`src/rtl/div_unit.sv`:
```
// Sequential radix-2 restoring divider (DIV/DIVU/REM/REMU) with a fixed
// 33-cycle latency from the start edge to the done pulse.
module div_unit #(
  parameter int WIDTH = 32
) (
  input  logic             clk_i,
  input  logic             rst_i,
  input  logic             start_i,
  input  logic [1:0]       op_i,
  input  logic [WIDTH-1:0] data1_i,
  input  logic [WIDTH-1:0] data2_i,
  output logic             busy_o,
  output logic             done_o,
  output logic [WIDTH-1:0] data_o,
  output logic             Zero_o
);

  localparam logic [0:0] IDLE = 1'b0;
  localparam logic [0:0] CALC = 1'b1;
  localparam int CW = $clog2(WIDTH) + 1;
  localparam logic [CW-1:0] LAST = CW'(WIDTH);

  logic [0:0]       state;
  logic [1:0]       op;
  logic             neg_q;
  logic             neg_r;
  logic             div0;
  logic [WIDTH-1:0] quo;
  logic [WIDTH-1:0] dvs;
  logic [WIDTH-1:0] raw;
  logic [WIDTH:0]   rem;
  logic [CW-1:0]    cnt;

  logic             is_signed;
  logic             a_neg;
  logic             b_neg;
  logic [WIDTH-1:0] abs_a;
  logic [WIDTH-1:0] abs_b;
  logic [WIDTH:0]   shifted;
  logic [WIDTH+1:0] trial;
  logic             fits;
  logic [WIDTH-1:0] q_fin;
  logic [WIDTH-1:0] r_fin;
  logic [WIDTH-1:0] result;

  always_comb begin
    is_signed = ~op_i[0];
    a_neg     = is_signed & data1_i[WIDTH-1];
    b_neg     = is_signed & data2_i[WIDTH-1];
    abs_a     = a_neg ? (~data1_i + 1'b1) : data1_i;
    abs_b     = b_neg ? (~data2_i + 1'b1) : data2_i;
  end

  // Dividend bits enter the remainder from the top of the quotient register,
  // which doubles as the shift register holding the not-yet-consumed bits.
  always_comb begin
    shifted = {rem[WIDTH-1:0], quo[WIDTH-1]};
    trial   = {1'b0, shifted} - {2'b00, dvs};
    fits    = ~trial[WIDTH+1];
  end

  always_comb begin
    q_fin = neg_q ? (~quo + 1'b1) : quo;
    r_fin = neg_r ? (~rem[WIDTH-1:0] + 1'b1) : rem[WIDTH-1:0];
    if (div0) begin
      q_fin = '1;
      r_fin = raw;
    end
    result = op[1] ? r_fin : q_fin;
  end

  assign busy_o = (state == CALC);

  always_ff @(posedge clk_i or negedge rst_i) begin
    if (!rst_i) begin
      state  <= IDLE;
      op     <= '0;
      neg_q  <= 1'b0;
      neg_r  <= 1'b0;
      div0   <= 1'b0;
      quo    <= '0;
      dvs    <= '0;
      raw    <= '0;
      rem    <= '0;
      cnt    <= '0;
      done_o <= 1'b0;
      data_o <= '0;
      Zero_o <= 1'b1;
    end else begin
      done_o <= 1'b0;
      case (state)
        IDLE: begin
          if (start_i) begin
            op    <= op_i;
            neg_q <= a_neg ^ b_neg;
            neg_r <= a_neg;
            quo   <= abs_a;
            dvs   <= abs_b;
            raw   <= data1_i;
            div0  <= (data2_i == '0);
            rem   <= '0;
            cnt   <= '0;
            state <= CALC;
          end
        end
        CALC: begin
          if (cnt == LAST) begin
            data_o <= result;
            Zero_o <= (result == '0);
            done_o <= 1'b1;
            state  <= IDLE;
          end else begin
            rem <= fits ? trial[WIDTH:0] : shifted;
            quo <= {quo[WIDTH-2:0], fits};
            cnt <= cnt + 1'b1;
          end
        end
        default: state <= IDLE;
      endcase
    end
  end

endmodule
```
`config.mk`:
```
export PLATFORM = ihp-sg13g2
export DESIGN_NAME = div_unit
export DESIGN_NICKNAME = d
export VERILOG_FILES = /design/src/rtl/div_unit.sv
export SDC_FILE = /design/constraint.sdc
export NUM_CORES = 1
export LEC_CHECK = 0
export BUFFER_PORTS_ARGS = -buffer_cell sg13g2_buf_4
export CORE_ASPECT_RATIO = 1.2
export CORE_MARGIN = 18
export CORE_UTILIZATION = 60
export CTS_CLUSTER_SIZE = 5
export DETAILED_ROUTE_END_ITERATION = 6
export MAX_ROUTING_LAYER = Metal4
export PLACE_DENSITY = 0.81
export SLEW_MARGIN = 5
export SYNTH_ARGS = -nofsm -noshare
export SYNTH_HDL_FRONTEND = slang
export SYNTH_SLANG_ARGS = --single-unit
```
`constraint.sdc`:
```
create_clock -name clk_i -period 4.3 [get_ports clk_i]
set_input_delay 0.43 -clock clk_i [delete_from_list [all_inputs] [get_ports clk_i]]
set_output_delay 0.43 -clock clk_i [all_outputs]
set_load 0.02 [all_outputs]
```
-- After elaboration in Yosys (flattened, before gate mapping)
Cells that the tools add are included.
- flip-flop bits (word level): 174
- input port bits: 69
- output and inout port bits: 35
- word-level logic and storage cells: 59
- add/sub/neg operators: 6
- equality and inequality tests: 3
- muxes and demuxes: 22
- bitwise operators: 10
- reduce and logical (&&, ||, !) cells: 5
- operator list (cell ; count):
    $mux W32 ; 12
    $add A32 B1 Y32 const B ; 4
    $not A32 Y32 ; 4
    $pmux W32 S2 ; 2
    $logic_not A32 Y1 ; 2
    $sub A33 B32 Y34 ; 1
    $mux W6 ; 2
    $pmux W6 S2 ; 1
    $add A6 B1 Y6 const B ; 1
    $eq A6 B6 Y1 const B ; 1
    $reduce_and A2 Y1 ; 3
    $mux W1 ; 4
    $ne A2 B2 Y1 const B ; 2
    $not A1 Y1 ; 3
    $and A1 B1 Y1 ; 2
    $pmux W1 S2 ; 1
    $xor A1 B1 Y1 ; 1

-- Depth between registers and ports, before layout
Gate-level depths: netlist of run 1.
- depth after elaboration: 6
- depth in mapped cells: 16
- mapped depth without buffers: 12

-- Worst setup path after synthesis of run 1
OpenSTA, ideal clock, no wires.
- path kind: input to register
- start: input port data1_i[0]
- end: register quo[28]
- library setup time: 0.122 ns
- arrival time: 2.213 ns
- required time: 4.178 ns
- path slack: 1.965 ns
- cell stages on the path: 13
- buffers on the path: 1
- cell sequence: buf_8 nor4_2 nand4_1 nor4_2 nand4_1 or4_2 nor4_2 nor2b_2 nand3b_1 nand2_1 xor2_1 o21ai_1 mux2_1
- longest elaborated chain between the ends: 5
- ends and longest elaborated chain (what ; line ; RTL):
    start, declared ; 10 ; input logic [WIDTH-1:0] data1_i,
    $not A32 Y32 ; 50 ; abs_a = a_neg ? (~data1_i + 1'b1) : data1_i;
    $add A32 B1 Y32 ; 50 ;
    $mux W32 ; 50 ;
    $mux W32 ; 93 ; if (start_i) begin
    $pmux W32 S2 ; 91 ; case (state)
    end signal, assigned ; 97 ; quo <= abs_a;
    end signal, assigned ; 114 ; quo <= {quo[WIDTH-2:0], fits};
    end, declared ; 28 ; logic [WIDTH-1:0] quo;
No other way between the ends. The select of a mux whose other input is x is not followed.
A chain may end at the register's enable or synchronous reset.

-- Final worst setup path of run 1
- start: register quo[31]
- end: register rem[1]
- longest elaborated chain between the ends: 4
- ends and longest elaborated chain (what ; line ; RTL):
    $sub A33 B32 Y34 ; 58 ; trial = {1'b0, shifted} - {2'b00, dvs};
    $mux W32 ; 113 ; rem <= fits ? trial[WIDTH:0] : shifted;
    $mux W32 ; 107 ; if (cnt == LAST) begin
    $pmux W32 S2 ; 91 ;
    end signal, assigned ; 113 ;
    end, declared ; 31 ; logic [WIDTH:0] rem;
No other way between the ends. The select of a mux whose other input is x is not followed.

==> impl_metrics.tcl, run 1 <==
set metrics [dict create \
    finalWorstSetupSlack_ns 1.26 \
    overflow 0 \
    switching_share_pct 35.5 \
    crit_type "reg -> reg" \
    grt_use_total_pct 16.2 \
    drt_drc_violations_left 0 \
    synth_cell_types 34 \
    cp.required_ns 4.54 \
    postSynthRegisterBits 173 \
    power.static_leakage_uw 0.859 \
    synth.mux.area_fraction_pct 3.62 \
    fp.dieArea_um2 52100 \
    synth_xor_xnor_area_share_pct 12.3 \
    timing_worst_slew_pin_value_ns 0.587 \
    layout_min_cycle_time_ns 3.04 \
    drt.antenna.violating_nets 0 \
    final_nets 1807 \
    seqPwrFrac_pct 40.2 \
    total_switching_power_uw 3440 \
    cts-buffers-inserted 49 \
    grt_antenna_before_repair 0 \
    post_layout_nonfiller_instances 1749 \
    power.density_nw_per_um2 385 \
    place_hpwl_um 35700 \
    cts_tree "done" \
    synth_comb_area_leader "simple AND/OR/NAND/NOR gates" \
    synth_warnings 1 \
    power_frac_clock_pct 17.1 \
    yosys.area.top_type "sg13g2_dfrbpq_1" \
    worst_setup_path_start_kind "register" \
    grt_start_max_net_pins 17 \
    standard_cell_row_count 55 \
    die_height_um 246 \
    postCtsHoldBufs 0 \
    synth_nets 1662 \
    placeableCoreArea_um2 36300 \
    final.hold.worst_slack_ns 0.241 \
    cts-htree-levels 5 \
    syn_avg_cell_area_um2 13.9 \
    syn2layout_area_growth_pct 13.4 \
    yosys.area.top_type_share_pct 38.3 \
    setup-violations-final 0 \
    first_global_vias 11100 \
    grt_pass1_wl_um 73000 \
    synth_compound_area_share_pct 16.3 \
    fmaxAchievable_mhz 329 \
    cell_count_post_placement 1687 \
    status "finished, violations left" \
    dieWidth_um 211 \
    slew_headroom_pct 76.6 \
    totalWireLength_um 45800 \
    dr.pass1.iters 5 \
    vdd_drop_max_mv 6.38 \
    worstHoldPathType "in -> reg" \
    number_of_max_fanout_violations_in_the_final_report 1 \
    clkTransAtPathRegs_ns 0.03 \
    final_layout_size_suffix_gt1_share_pct 9.32 \
    io_pins 104 \
    initial_utilization_pct 60.9 \
    clock_skew_ns 0.0196 \
    dr_total_vias 11400 \
    postCtsSetupRepairBufs 0 \
    post_synth_and_or_nand_nor_area_fraction_pct 23.2 \
    cts_sinks 173 \
    pre_cts_ws_ns 1.32 \
    intPower_uw 6240 \
    io_buffer_count 103 \
    gp_congestion 0.629 \
    combPwrFrac_pct 42.6 \
    clk-insertion-delay-late_ns 0.38 \
    rsz0062_at_grt "no" \
    avgViaCountPerCell 6.51 \
    total_number_of_tap_cells 0 \
    detailed_router_s_first_iteration_violation_count 806 \
    placed_cell_area_um2 23500 \
    timing.setup.tns_ns 0 \
    wl_per_cell_um 26.2 \
    root_buffer "sg13g2_buf_8" \
    number_of_cells_produced_by_synthesis 1593 \
    netlist_top_cells_area "sg13g2_dfrbpq_1, sg13g2_o21ai_1, sg13g2_xnor2_1" \
    synthesis.area_um2 22100 \
    cap_viol_max_count 0 \
    arrival_ns 3.28 \
    hold_viol 0 \
    ys_seq_area_share_pct 38.3 \
    final_cycle_share_pct 70.8 \
    violations_in_the_final_reports "fanout limit" \
    postCtsResizedCells 0 \
    endpoint_kind "register" \
    diodes 0 \
    report.final.slew_viol_count 0 \
    ctsLongestPathBuffers 3 \
    path_max_fanout 8 \
    postLayoutCellArea_um2 25100 \
]
-- Yosys cell counts --
cell type / count
sg13g2_nand3b_1: 9
sg13g2_nor4_2: 5
sg13g2_buf_8: 1
sg13g2_nor2_1: 135
sg13g2_nor3_2: 1
sg13g2_dfrbpq_1: 173
sg13g2_or2_2: 1
sg13g2_buf_1: 126
sg13g2_nand2b_1: 35
sg13g2_nor2b_2: 1
sg13g2_or4_2: 1
sg13g2_a221oi_1: 21
sg13g2_mux2_2: 2
sg13g2_xnor2_1: 122
sg13g2_or3_1: 11
sg13g2_nor4_1: 23
sg13g2_inv_1: 73
sg13g2_or2_1: 22
sg13g2_or4_1: 11
sg13g2_o21ai_1: 241
sg13g2_nand4_1: 10
sg13g2_a21oi_1: 99
sg13g2_and2_1: 11
sg13g2_nor2b_1: 27
sg13g2_buf_2: 8
sg13g2_a22oi_1: 13
sg13g2_xor2_1: 65
sg13g2_nor3_1: 40
sg13g2_nand3_1: 26
sg13g2_mux2_1: 42
sg13g2_and3_1: 11
sg13g2_nand2_1: 220
sg13g2_a21o_1: 6
sg13g2_and4_1: 1
-- registers in the layout, summed over array words and instances (netlist names), 6 cells and up --
register and count:
quo 32, dvs 32, rem 32, data_o 32, raw 32, cnt 6
-- cell families (layout without fill, tap and decap cells) --
logic type      after synthesis  after routing
mux                          44             44
flops                       173            173
simple gates                601            601
compound gates              380            380
buf+inv                     208            364
xor+xnor                    187            187
-- routing by layer --
layer / vias to the layer above / global-route usage [%] / wire length [um]
Metal5: - / - / 0
Metal4: 0 / 0.523 / 2710
Metal3: 412 / 15.9 / 18000
Metal1: 5777 / - / -
Metal2: 5199 / 32.2 / 25100
-- stage by stage --
step           utilization [%]  total power [uW]
3_3_place_gp              64.8              7800
4_1_cts                   69.1              9640
5_1_grt                   69.1             10300
6_report                  69.1              9680
3_5_place_dp              64.8              7950
2_1_floorplan                -              6840
-- critical path, stage by stage (launching register included) --
cell and delay (ns):
sg13g2_dfrbpq_1 0.25, sg13g2_nor2b_1 0.19, sg13g2_a221oi_1 0.13, sg13g2_a221oi_1 0.38, sg13g2_o21ai_1 0.23, sg13g2_nor2_1 0.10, sg13g2_o21ai_1 0.14, sg13g2_a221oi_1 0.18
sg13g2_nor4_1 0.10, sg13g2_o21ai_1 0.30, sg13g2_buf_1 0.24, sg13g2_buf_1 0.17, sg13g2_buf_1 0.19, sg13g2_nor2_1 0.09, sg13g2_xnor2_1 0.12, sg13g2_o21ai_1 0.09
-- power by group through the flow --
| stage | combinational (uW) | sequential, uW | clock [uW] |
|---|---|---|---|
| 3_5_place_dp | 4050 | 3900 | 0 |
| 6_report | 4130 | 3890 | 1660 |
| 4_1_cts | 4090 | 3890 | 1660 |
| 3_3_place_gp | 3910 | 3880 | 0 |
| 5_1_grt | 4560 | 3970 | 1740 |
| 2_1_floorplan | 3240 | 3600 | 0 |
-- cells in the final DEF (no fill, tap or decap), drive strengths merged, types with 23 or more instances in the layout --
cell type | netlist | routed
nand2 | 220 | 220
xnor2 | 122 | 122
nor3 | 41 | 41
mux2 | 44 | 44
nor4 | 28 | 28
buf | 135 | 278
nand3 | 26 | 26
a21oi | 99 | 99
nand2b | 35 | 35
o21ai | 241 | 241
inv | 73 | 86
nor2b | 28 | 28
xor2 | 65 | 65
or2 | 23 | 23
nor2 | 135 | 135
dfrbpq | 173 | 173
-- final timing paths --
kind / cells after the start / endpoint / from / slack (ns)
min in group asynchronous: 1 / dvs[1] / rst_i / 0.28
setup / recovery: 15 / rem[1] / quo[31] / 1.26
hold reg to reg: 2 / data_o[2] / data_o[2] / 0.28
setup reg to reg: 15 / rem[1] / quo[31] / 1.26
max in group asynchronous: 5 / data_o[19] / rst_i / 2.98
hold / removal: 3 / dvs[0] / data2_i[0] / 0.24
-- layout make-up --
type,count,area (um^2)
clock inverters,13,70.8
clock buffers,49,1500
fillers,1780,11200
repair buffers,229,2410
inverters,73,397
multi-input cells,1212,12300
flip-flops and latches,173,8480
No activity file was read; power rests on OpenSTA's default activity.
==> run 2: changes to the inputs <==
==> constraint.sdc (replaced) <==
create_clock -name clk_i -period 3.05 [get_ports clk_i]
set_input_delay 0.305 -clock clk_i [delete_from_list [all_inputs] [get_ports clk_i]]
set_output_delay 0.305 -clock clk_i [all_outputs]
set_load 0.02 [all_outputs]
==> impl_metrics.tcl, run 2 (synthesis results as in run 1) <==
set metrics [dict create \
    setup-violations-final 0 \
    gp_congestion 0.632 \
    power.static_leakage_uw 0.852 \
    intPower_uw 8850 \
    power.density_nw_per_um2 542 \
    crit_path_top_delay_cell "sg13g2_dfrbpq_1" \
    root_buffer "sg13g2_buf_8" \
    dr_total_vias 11500 \
    drt.antenna.violating_nets 0 \
    cp.required_ns 3.30 \
    fmaxAchievable_mhz 378 \
    switching_share_pct 35.3 \
    cts-buffers-inserted 49 \
    avgViaCountPerCell 6.51 \
    combPwrFrac_pct 42.7 \
    initial_utilization_pct 60.9 \
    clock_skew_ns 0.0107 \
    worst_flop_to_flop_path_startpoint "rem[0]" \
    clkTransAtPathRegs_ns 0.03 \
    status "finished, violations left" \
    first_global_vias 11100 \
    diodes 0 \
    die_height_um 246 \
    post_layout_nonfiller_instances 1764 \
    ctsLongestPathBuffers 3 \
    io_pins 104 \
    place_hpwl_um 36600 \
    layout_min_cycle_time_ns 2.64 \
    grt_antenna_before_repair 0 \
    cap_viol_max_count 0 \
    timing_worst_slew_pin_value_ns 0.592 \
    timing.setup.tns_ns 0 \
    worst_setup_path_start_kind "register" \
    rsz0062_at_grt "no" \
    cts_sinks 173 \
    placeableCoreArea_um2 36300 \
    report.final.slew_viol_count 0 \
    postCtsSetupRepairBufs 0 \
    crit_type "reg -> reg" \
    setup.reg_to_reg.worst_slack_ns 0.41 \
    violations_in_the_final_reports "fanout limit" \
    standard_cell_row_count 55 \
    slew_headroom_pct 76.4 \
    clk-insertion-delay-late_ns 0.38 \
    grt_use_total_pct 16.4 \
    postCtsHoldBufs 0 \
    grt_start_max_net_pins 17 \
    dieWidth_um 211 \
    finalWorstSetupSlack_ns 0.407 \
    cts_tree "done" \
    syn2layout_area_growth_pct 14.0 \
    seqPwrFrac_pct 40.2 \
    max_stage_delay_ns 0.28 \
    io_buffer_count 103 \
    r2r_cells 14 \
    endpoint_kind "register" \
    total_switching_power_uw 4830 \
    worstHoldEndpoint "op[1]" \
    postCtsResizedCells 0 \
    vdd_drop_max_mv 9.30 \
    holdCritStartpoint "op_i[1]" \
    final_layout_size_suffix_gt1_share_pct 9.41 \
    pre_cts_ws_ns 0.446 \
    final_cycle_share_pct 86.7 \
    worstPathCellList "inv_1, o21ai_1, a221oi_1, o21ai_1, nor2_1, o21ai_1, a221oi_1, nor4_1, o21ai_1, buf_8, buf_1, nor3_1, xnor2_1, o21ai_1" \
    layout_common_cells "sg13g2_o21ai_1, sg13g2_nand2_1, sg13g2_dfrbpq_1" \
    fp.dieArea_um2 52100 \
    final_nets 1822 \
    detailed_router_s_first_iteration_violation_count 849 \
    number_of_max_fanout_violations_in_the_final_report 1 \
    cell_count_post_placement 1702 \
    total_number_of_tap_cells 0 \
    worst_hold_path.num_cells 3 \
    hold_viol 0 \
    most_common_cell_after_layout_fill_and_taps_aside "sg13g2_o21ai_1" \
    wl_per_cell_um 26.2 \
    cts-htree-levels 5 \
    totalWireLength_um 46200 \
    overflow 0 \
    power_frac_clock_pct 17.0 \
    most_used_cell_along_the_critical_path "sg13g2_o21ai_1" \
    grt_pass1_wl_um 73800 \
    arrival_ns 2.90 \
    postLayoutCoreUtil_pct 69.5 \
    dr.pass1.iters 4 \
    path_max_fanout 8 \
    worstHoldPathType "in -> reg" \
    worstReg2RegEnd "rem[19]" \
    drt_drc_violations_left 0 \
]
run 2: cell count changes in the layout (fill, tap and decap cells not counted), sizes merged:
cell | before | now
buf | 278 | 293
run 2: critical path: cells and delay by family (launching register included):
kind	cells	cell delay (ns)
buffers and inverters	3	0.40
AOI/OAI and AO/OA	7	1.27
and+or+nand+nor	3	0.47
DFF	1	0.28
xor gates and xnor gates	1	0.12
run 2: how the worst max path moves through the flow:
stage	to	cells past startpoint	slack [ns]	from
finish	rem[19]	14	0.41	rem[0]
global route	rem[19]	14	0.19	rem[0]
CTS	rem[19]	14	0.43	rem[0]
detailed placement	quo[28]	13	0.45	data1_i[0]
global placement	quo[30]	13	0.53	data1_i[0]
floorplan	quo[28]	13	0.84	data1_i[0]
run 2: layer usage:
layer | part of all wire, % | vias to the layer above | track usage, % | wire length (um)
Metal1 | - | 5810 | - | -
Metal2 | 54 | 5195 | 32.8 | 25000
Metal3 | 39 | 480 | 16.2 | 18000
Metal4 | 6.9 | 0 | 0.337 | 3200
Metal5 | 0 | - | - | 0
run 2: power by group through the flow:
stage                     combinational (uW)  clock [uW]  sequential [uW]
after floorplan                         4570           0             5070
after global placement                  5570           0             5490
after detailed placement                5760           0             5510
after CTS                               5820        2340             5490
after global routing                    6490        2450             5610
final                                   5840        2330             5500
run 2: stage by stage:
stage               hold slack [ns]  power (uW)  area, um^2
finish                        0.108       13700       25200
global placement              0.272       11100       23700
detailed placement            0.278       11300       23700
CTS                          0.0854       13700       25200
global route                 0.0951       14600       25200
floorplan                     0.260        9640       22100
run 2: final cells by class:
cell class                      instances  area, um^2
Multi-Input combinational cell       1212       12300
Fill cell                            1805       11100
Sequential cell                       173        8480
Timing Repair Buffer                  244        2540
Clock buffer                           49        1500
Inverter                               73         397
Clock inverter                         13        70.8
==> run 3: changes to the inputs <==
--- a/config.mk
+++ b/config.mk
@@ -5,6 +5,7 @@
 export SDC_FILE = /design/constraint.sdc
 export NUM_CORES = 1
 export LEC_CHECK = 0
+export ABC_AREA = 1
 export BUFFER_PORTS_ARGS = -buffer_cell sg13g2_buf_4
 export CORE_ASPECT_RATIO = 1.2
 export CORE_MARGIN = 18
==> impl_metrics.tcl, run 3 <==
set metrics [dict create \
    max_stage_delay_ns 0.18 \
    finalWorstSetupSlack_ns -0.0843 \
    r2r_cells 35 \
    vdd_drop_max_mv 12.8 \
    postSynthRegisterBits 173 \
    ys_seq_area_share_pct 40.0 \
    yosys.area.top_type "sg13g2_dfrbpq_1" \
    worstHoldEndpoint "op[1]" \
    postCtsHoldBufs 0 \
    dieWidth_um 208 \
    first_global_vias 11300 \
    cts_sinks 173 \
    pre_cts_ws_ns -0.156 \
    gp_congestion 0.601 \
    total_number_of_tap_cells 0 \
    netlist_top_cells_area "sg13g2_dfrbpq_1, sg13g2_a21oi_1, sg13g2_o21ai_1" \
    die_height_um 242 \
    fmaxAchievable_mhz 319 \
    clkTransAtPathRegs_ns 0.03 \
    arrival_ns 3.39 \
    final_nets 2056 \
    dr_total_vias 12200 \
    cts-htree-levels 5 \
    grt_use_total_pct 16.3 \
    overflow 0 \
    most_used_cell_along_the_critical_path "sg13g2_nor2_2" \
    place_hpwl_um 34900 \
    totalWireLength_um 45700 \
    synth.mux.area_fraction_pct 1.80 \
    status "finished, violations left" \
    power.density_nw_per_um2 517 \
    synthesis.area_um2 21200 \
    worstReg2RegEnd "Zero_o" \
    synth_warnings 1 \
    grt_antenna_before_repair 0 \
    setup-violations-final 2 \
    report.final.slew_viol_count 0 \
    grt_start_max_net_pins 17 \
    layout_common_cells "sg13g2_buf_1, sg13g2_nand2_1, sg13g2_a21oi_1" \
    endpoint_kind "register" \
    yosysMostFrequentCell "sg13g2_nand2_1" \
    final_layout_size_suffix_gt1_share_pct 14.4 \
    diodes 0 \
    avgViaCountPerCell 6.11 \
    holdCritStartpoint "op_i[1]" \
    layout_min_cycle_time_ns 3.13 \
    combined_area_of_the_multi_input_logic_cells_um2 11300 \
    clock_skew_ns 0.00772 \
    syn_avg_cell_area_um2 13.0 \
    final.fill_count 1611 \
    cts_tree "done" \
    root_buffer "sg13g2_buf_8" \
    worst_flop_to_flop_path_startpoint "rem[0]" \
    io_pins 104 \
    cell_count_post_placement 1885 \
    detailed_router_s_first_iteration_violation_count 1020 \
    drt.antenna.violating_nets 0 \
    number_of_cells_produced_by_synthesis 1633 \
    synth_nets 1702 \
    clk-insertion-delay-late_ns 0.37 \
    post_layout_nonfiller_instances 1998 \
    placeableCoreArea_um2 34900 \
    drt_drc_violations_left 0 \
    final_cycle_share_pct 103 \
    grt_pass1_wl_um 70700 \
    cp.required_ns 3.30 \
    worst_setup_path_start_kind "register" \
    synth_compound_area_share_pct 18.6 \
    dr.pass1.iters 5 \
    worst_hold_path.num_cells 3 \
    crit_path_top_delay_cell "sg13g2_dfrbpq_2" \
    synth_cell_types 30 \
    most_common_cell_after_layout_fill_and_taps_aside "sg13g2_buf_1" \
    path_max_fanout 4 \
    slew_headroom_pct 70.3 \
    wl_per_cell_um 22.8 \
    cts-buffers-inserted 49 \
    setup.worst_path.start "rem[0]" \
    hold_viol 0 \
    setup.reg_to_reg.worst_slack_ns -0.08 \
    synth_comb_area_leader "simple AND/OR/NAND/NOR gates" \
    ys.flop_type "sg13g2_dfrbpq_1" \
    power.static_leakage_uw 0.731 \
    violations_in_the_final_reports "fanout limit, setup timing" \
    crit_type "reg -> reg" \
    number_of_max_fanout_violations_in_the_final_report 1 \
    fp.dieArea_um2 50200 \
    syn2layout_area_growth_pct 23.1 \
    ctsLongestPathBuffers 3 \
    post_synth_and_or_nand_nor_area_fraction_pct 26.9 \
    timing_worst_slew_pin_value_ns 0.745 \
    worstHoldPathType "in -> reg" \
    cp_num_buf_inv 4 \
    rsz0062_at_grt "yes" \
    synth_xor_xnor_area_share_pct 5.07 \
    io_buffer_count 103 \
    initial_utilization_pct 60.7 \
    synth.cells.most_frequent "sg13g2_nand2_1, sg13g2_a21oi_1, sg13g2_o21ai_1" \
    seq_area_um2 8490 \
    standard_cell_row_count 54 \
    cap_viol_max_count 0 \
    worst_path_dominant_cell_family "simple AND/OR/NAND/NOR gates" \
    yosys.area.top_type_share_pct 40.0 \
]
## run 3: worst max-delay path by stage
stage / to / cells past startpoint / slack (ns)
after global placement: dvs[30] / 31 / 0.006
after global routing: Zero_o / 37 / -0.39
after CTS: Zero_o / 35 / 0.005
after detailed placement: dvs[30] / 31 / -0.16
after floorplan: Zero_o / 36 / 0.09
final: Zero_o / 35 / -0.08
## run 3: power breakdown
part	total (uW)	switching, uW	internal [uW]
Clock	2320	755	1570
Sequential	5170	478	4700
Combinational	5970	3460	2520
## run 3: cell families after synthesis
| logic type | after synthesis |
|---|---|
| simple gates | 680 |
| compound gates | 427 |
| buf+inv | 258 |
| flops | 173 |
| xor+xnor | 74 |
| mux | 21 |
## run 3: layer usage
metal   vias to the layer above  track usage (%)  wire (um)
Metal1                     6251                -          -
Metal2                     5413             30.0      23200
Metal3                      546             18.0      19000
Metal4                        0            0.367       3480
Metal5                        -                -          0
## run 3: final cells by class
cell class | count | area share (%)
clock inverters | 13 | 0.271
multi-input cells | 1202 | 43.3
flip-flops and latches | 173 | 32.5
clock buffers | 49 | 5.77
repair buffers | 390 | 14.4
inverters | 171 | 3.72
## run 3: through the flow
step           cell area, um^2  hold WS (ns)  power, uW  TNS, ns  util [%]
2_1_floorplan            21200         0.264       8950        0         -
3_3_place_gp             23800         0.278      10500        0      68.3
3_5_place_dp             23800         0.282      10600   -0.763      68.3
4_1_cts                  25400        0.0831      13000        0      72.9
5_1_grt                  26100        0.0789      14400    -6.06      74.8
6_report                 26100         0.105      13500   -0.126      74.8
## run 3: timing repair
item | CTS | global route
setup buffers | 2 | 51
pin swaps | 4 | 30
resized for setup | 2 | 73
setup endpoints to repair | 1 | 49
hold endpoints to repair | 0 | 0
## run 3: worst register-to-register path, delay by kind of cell, from the launching register on
| family | cells | stage delay (ns) |
|---|---|---|
| AO/OA/AOI/OAI | 3 | 0.30 |
| XOR/XNOR | 1 | 0.15 |
| buffers and inverters | 4 | 0.17 |
| flip-flops | 1 | 0.18 |
| AND/OR/NAND/NOR | 27 | 2.21 |
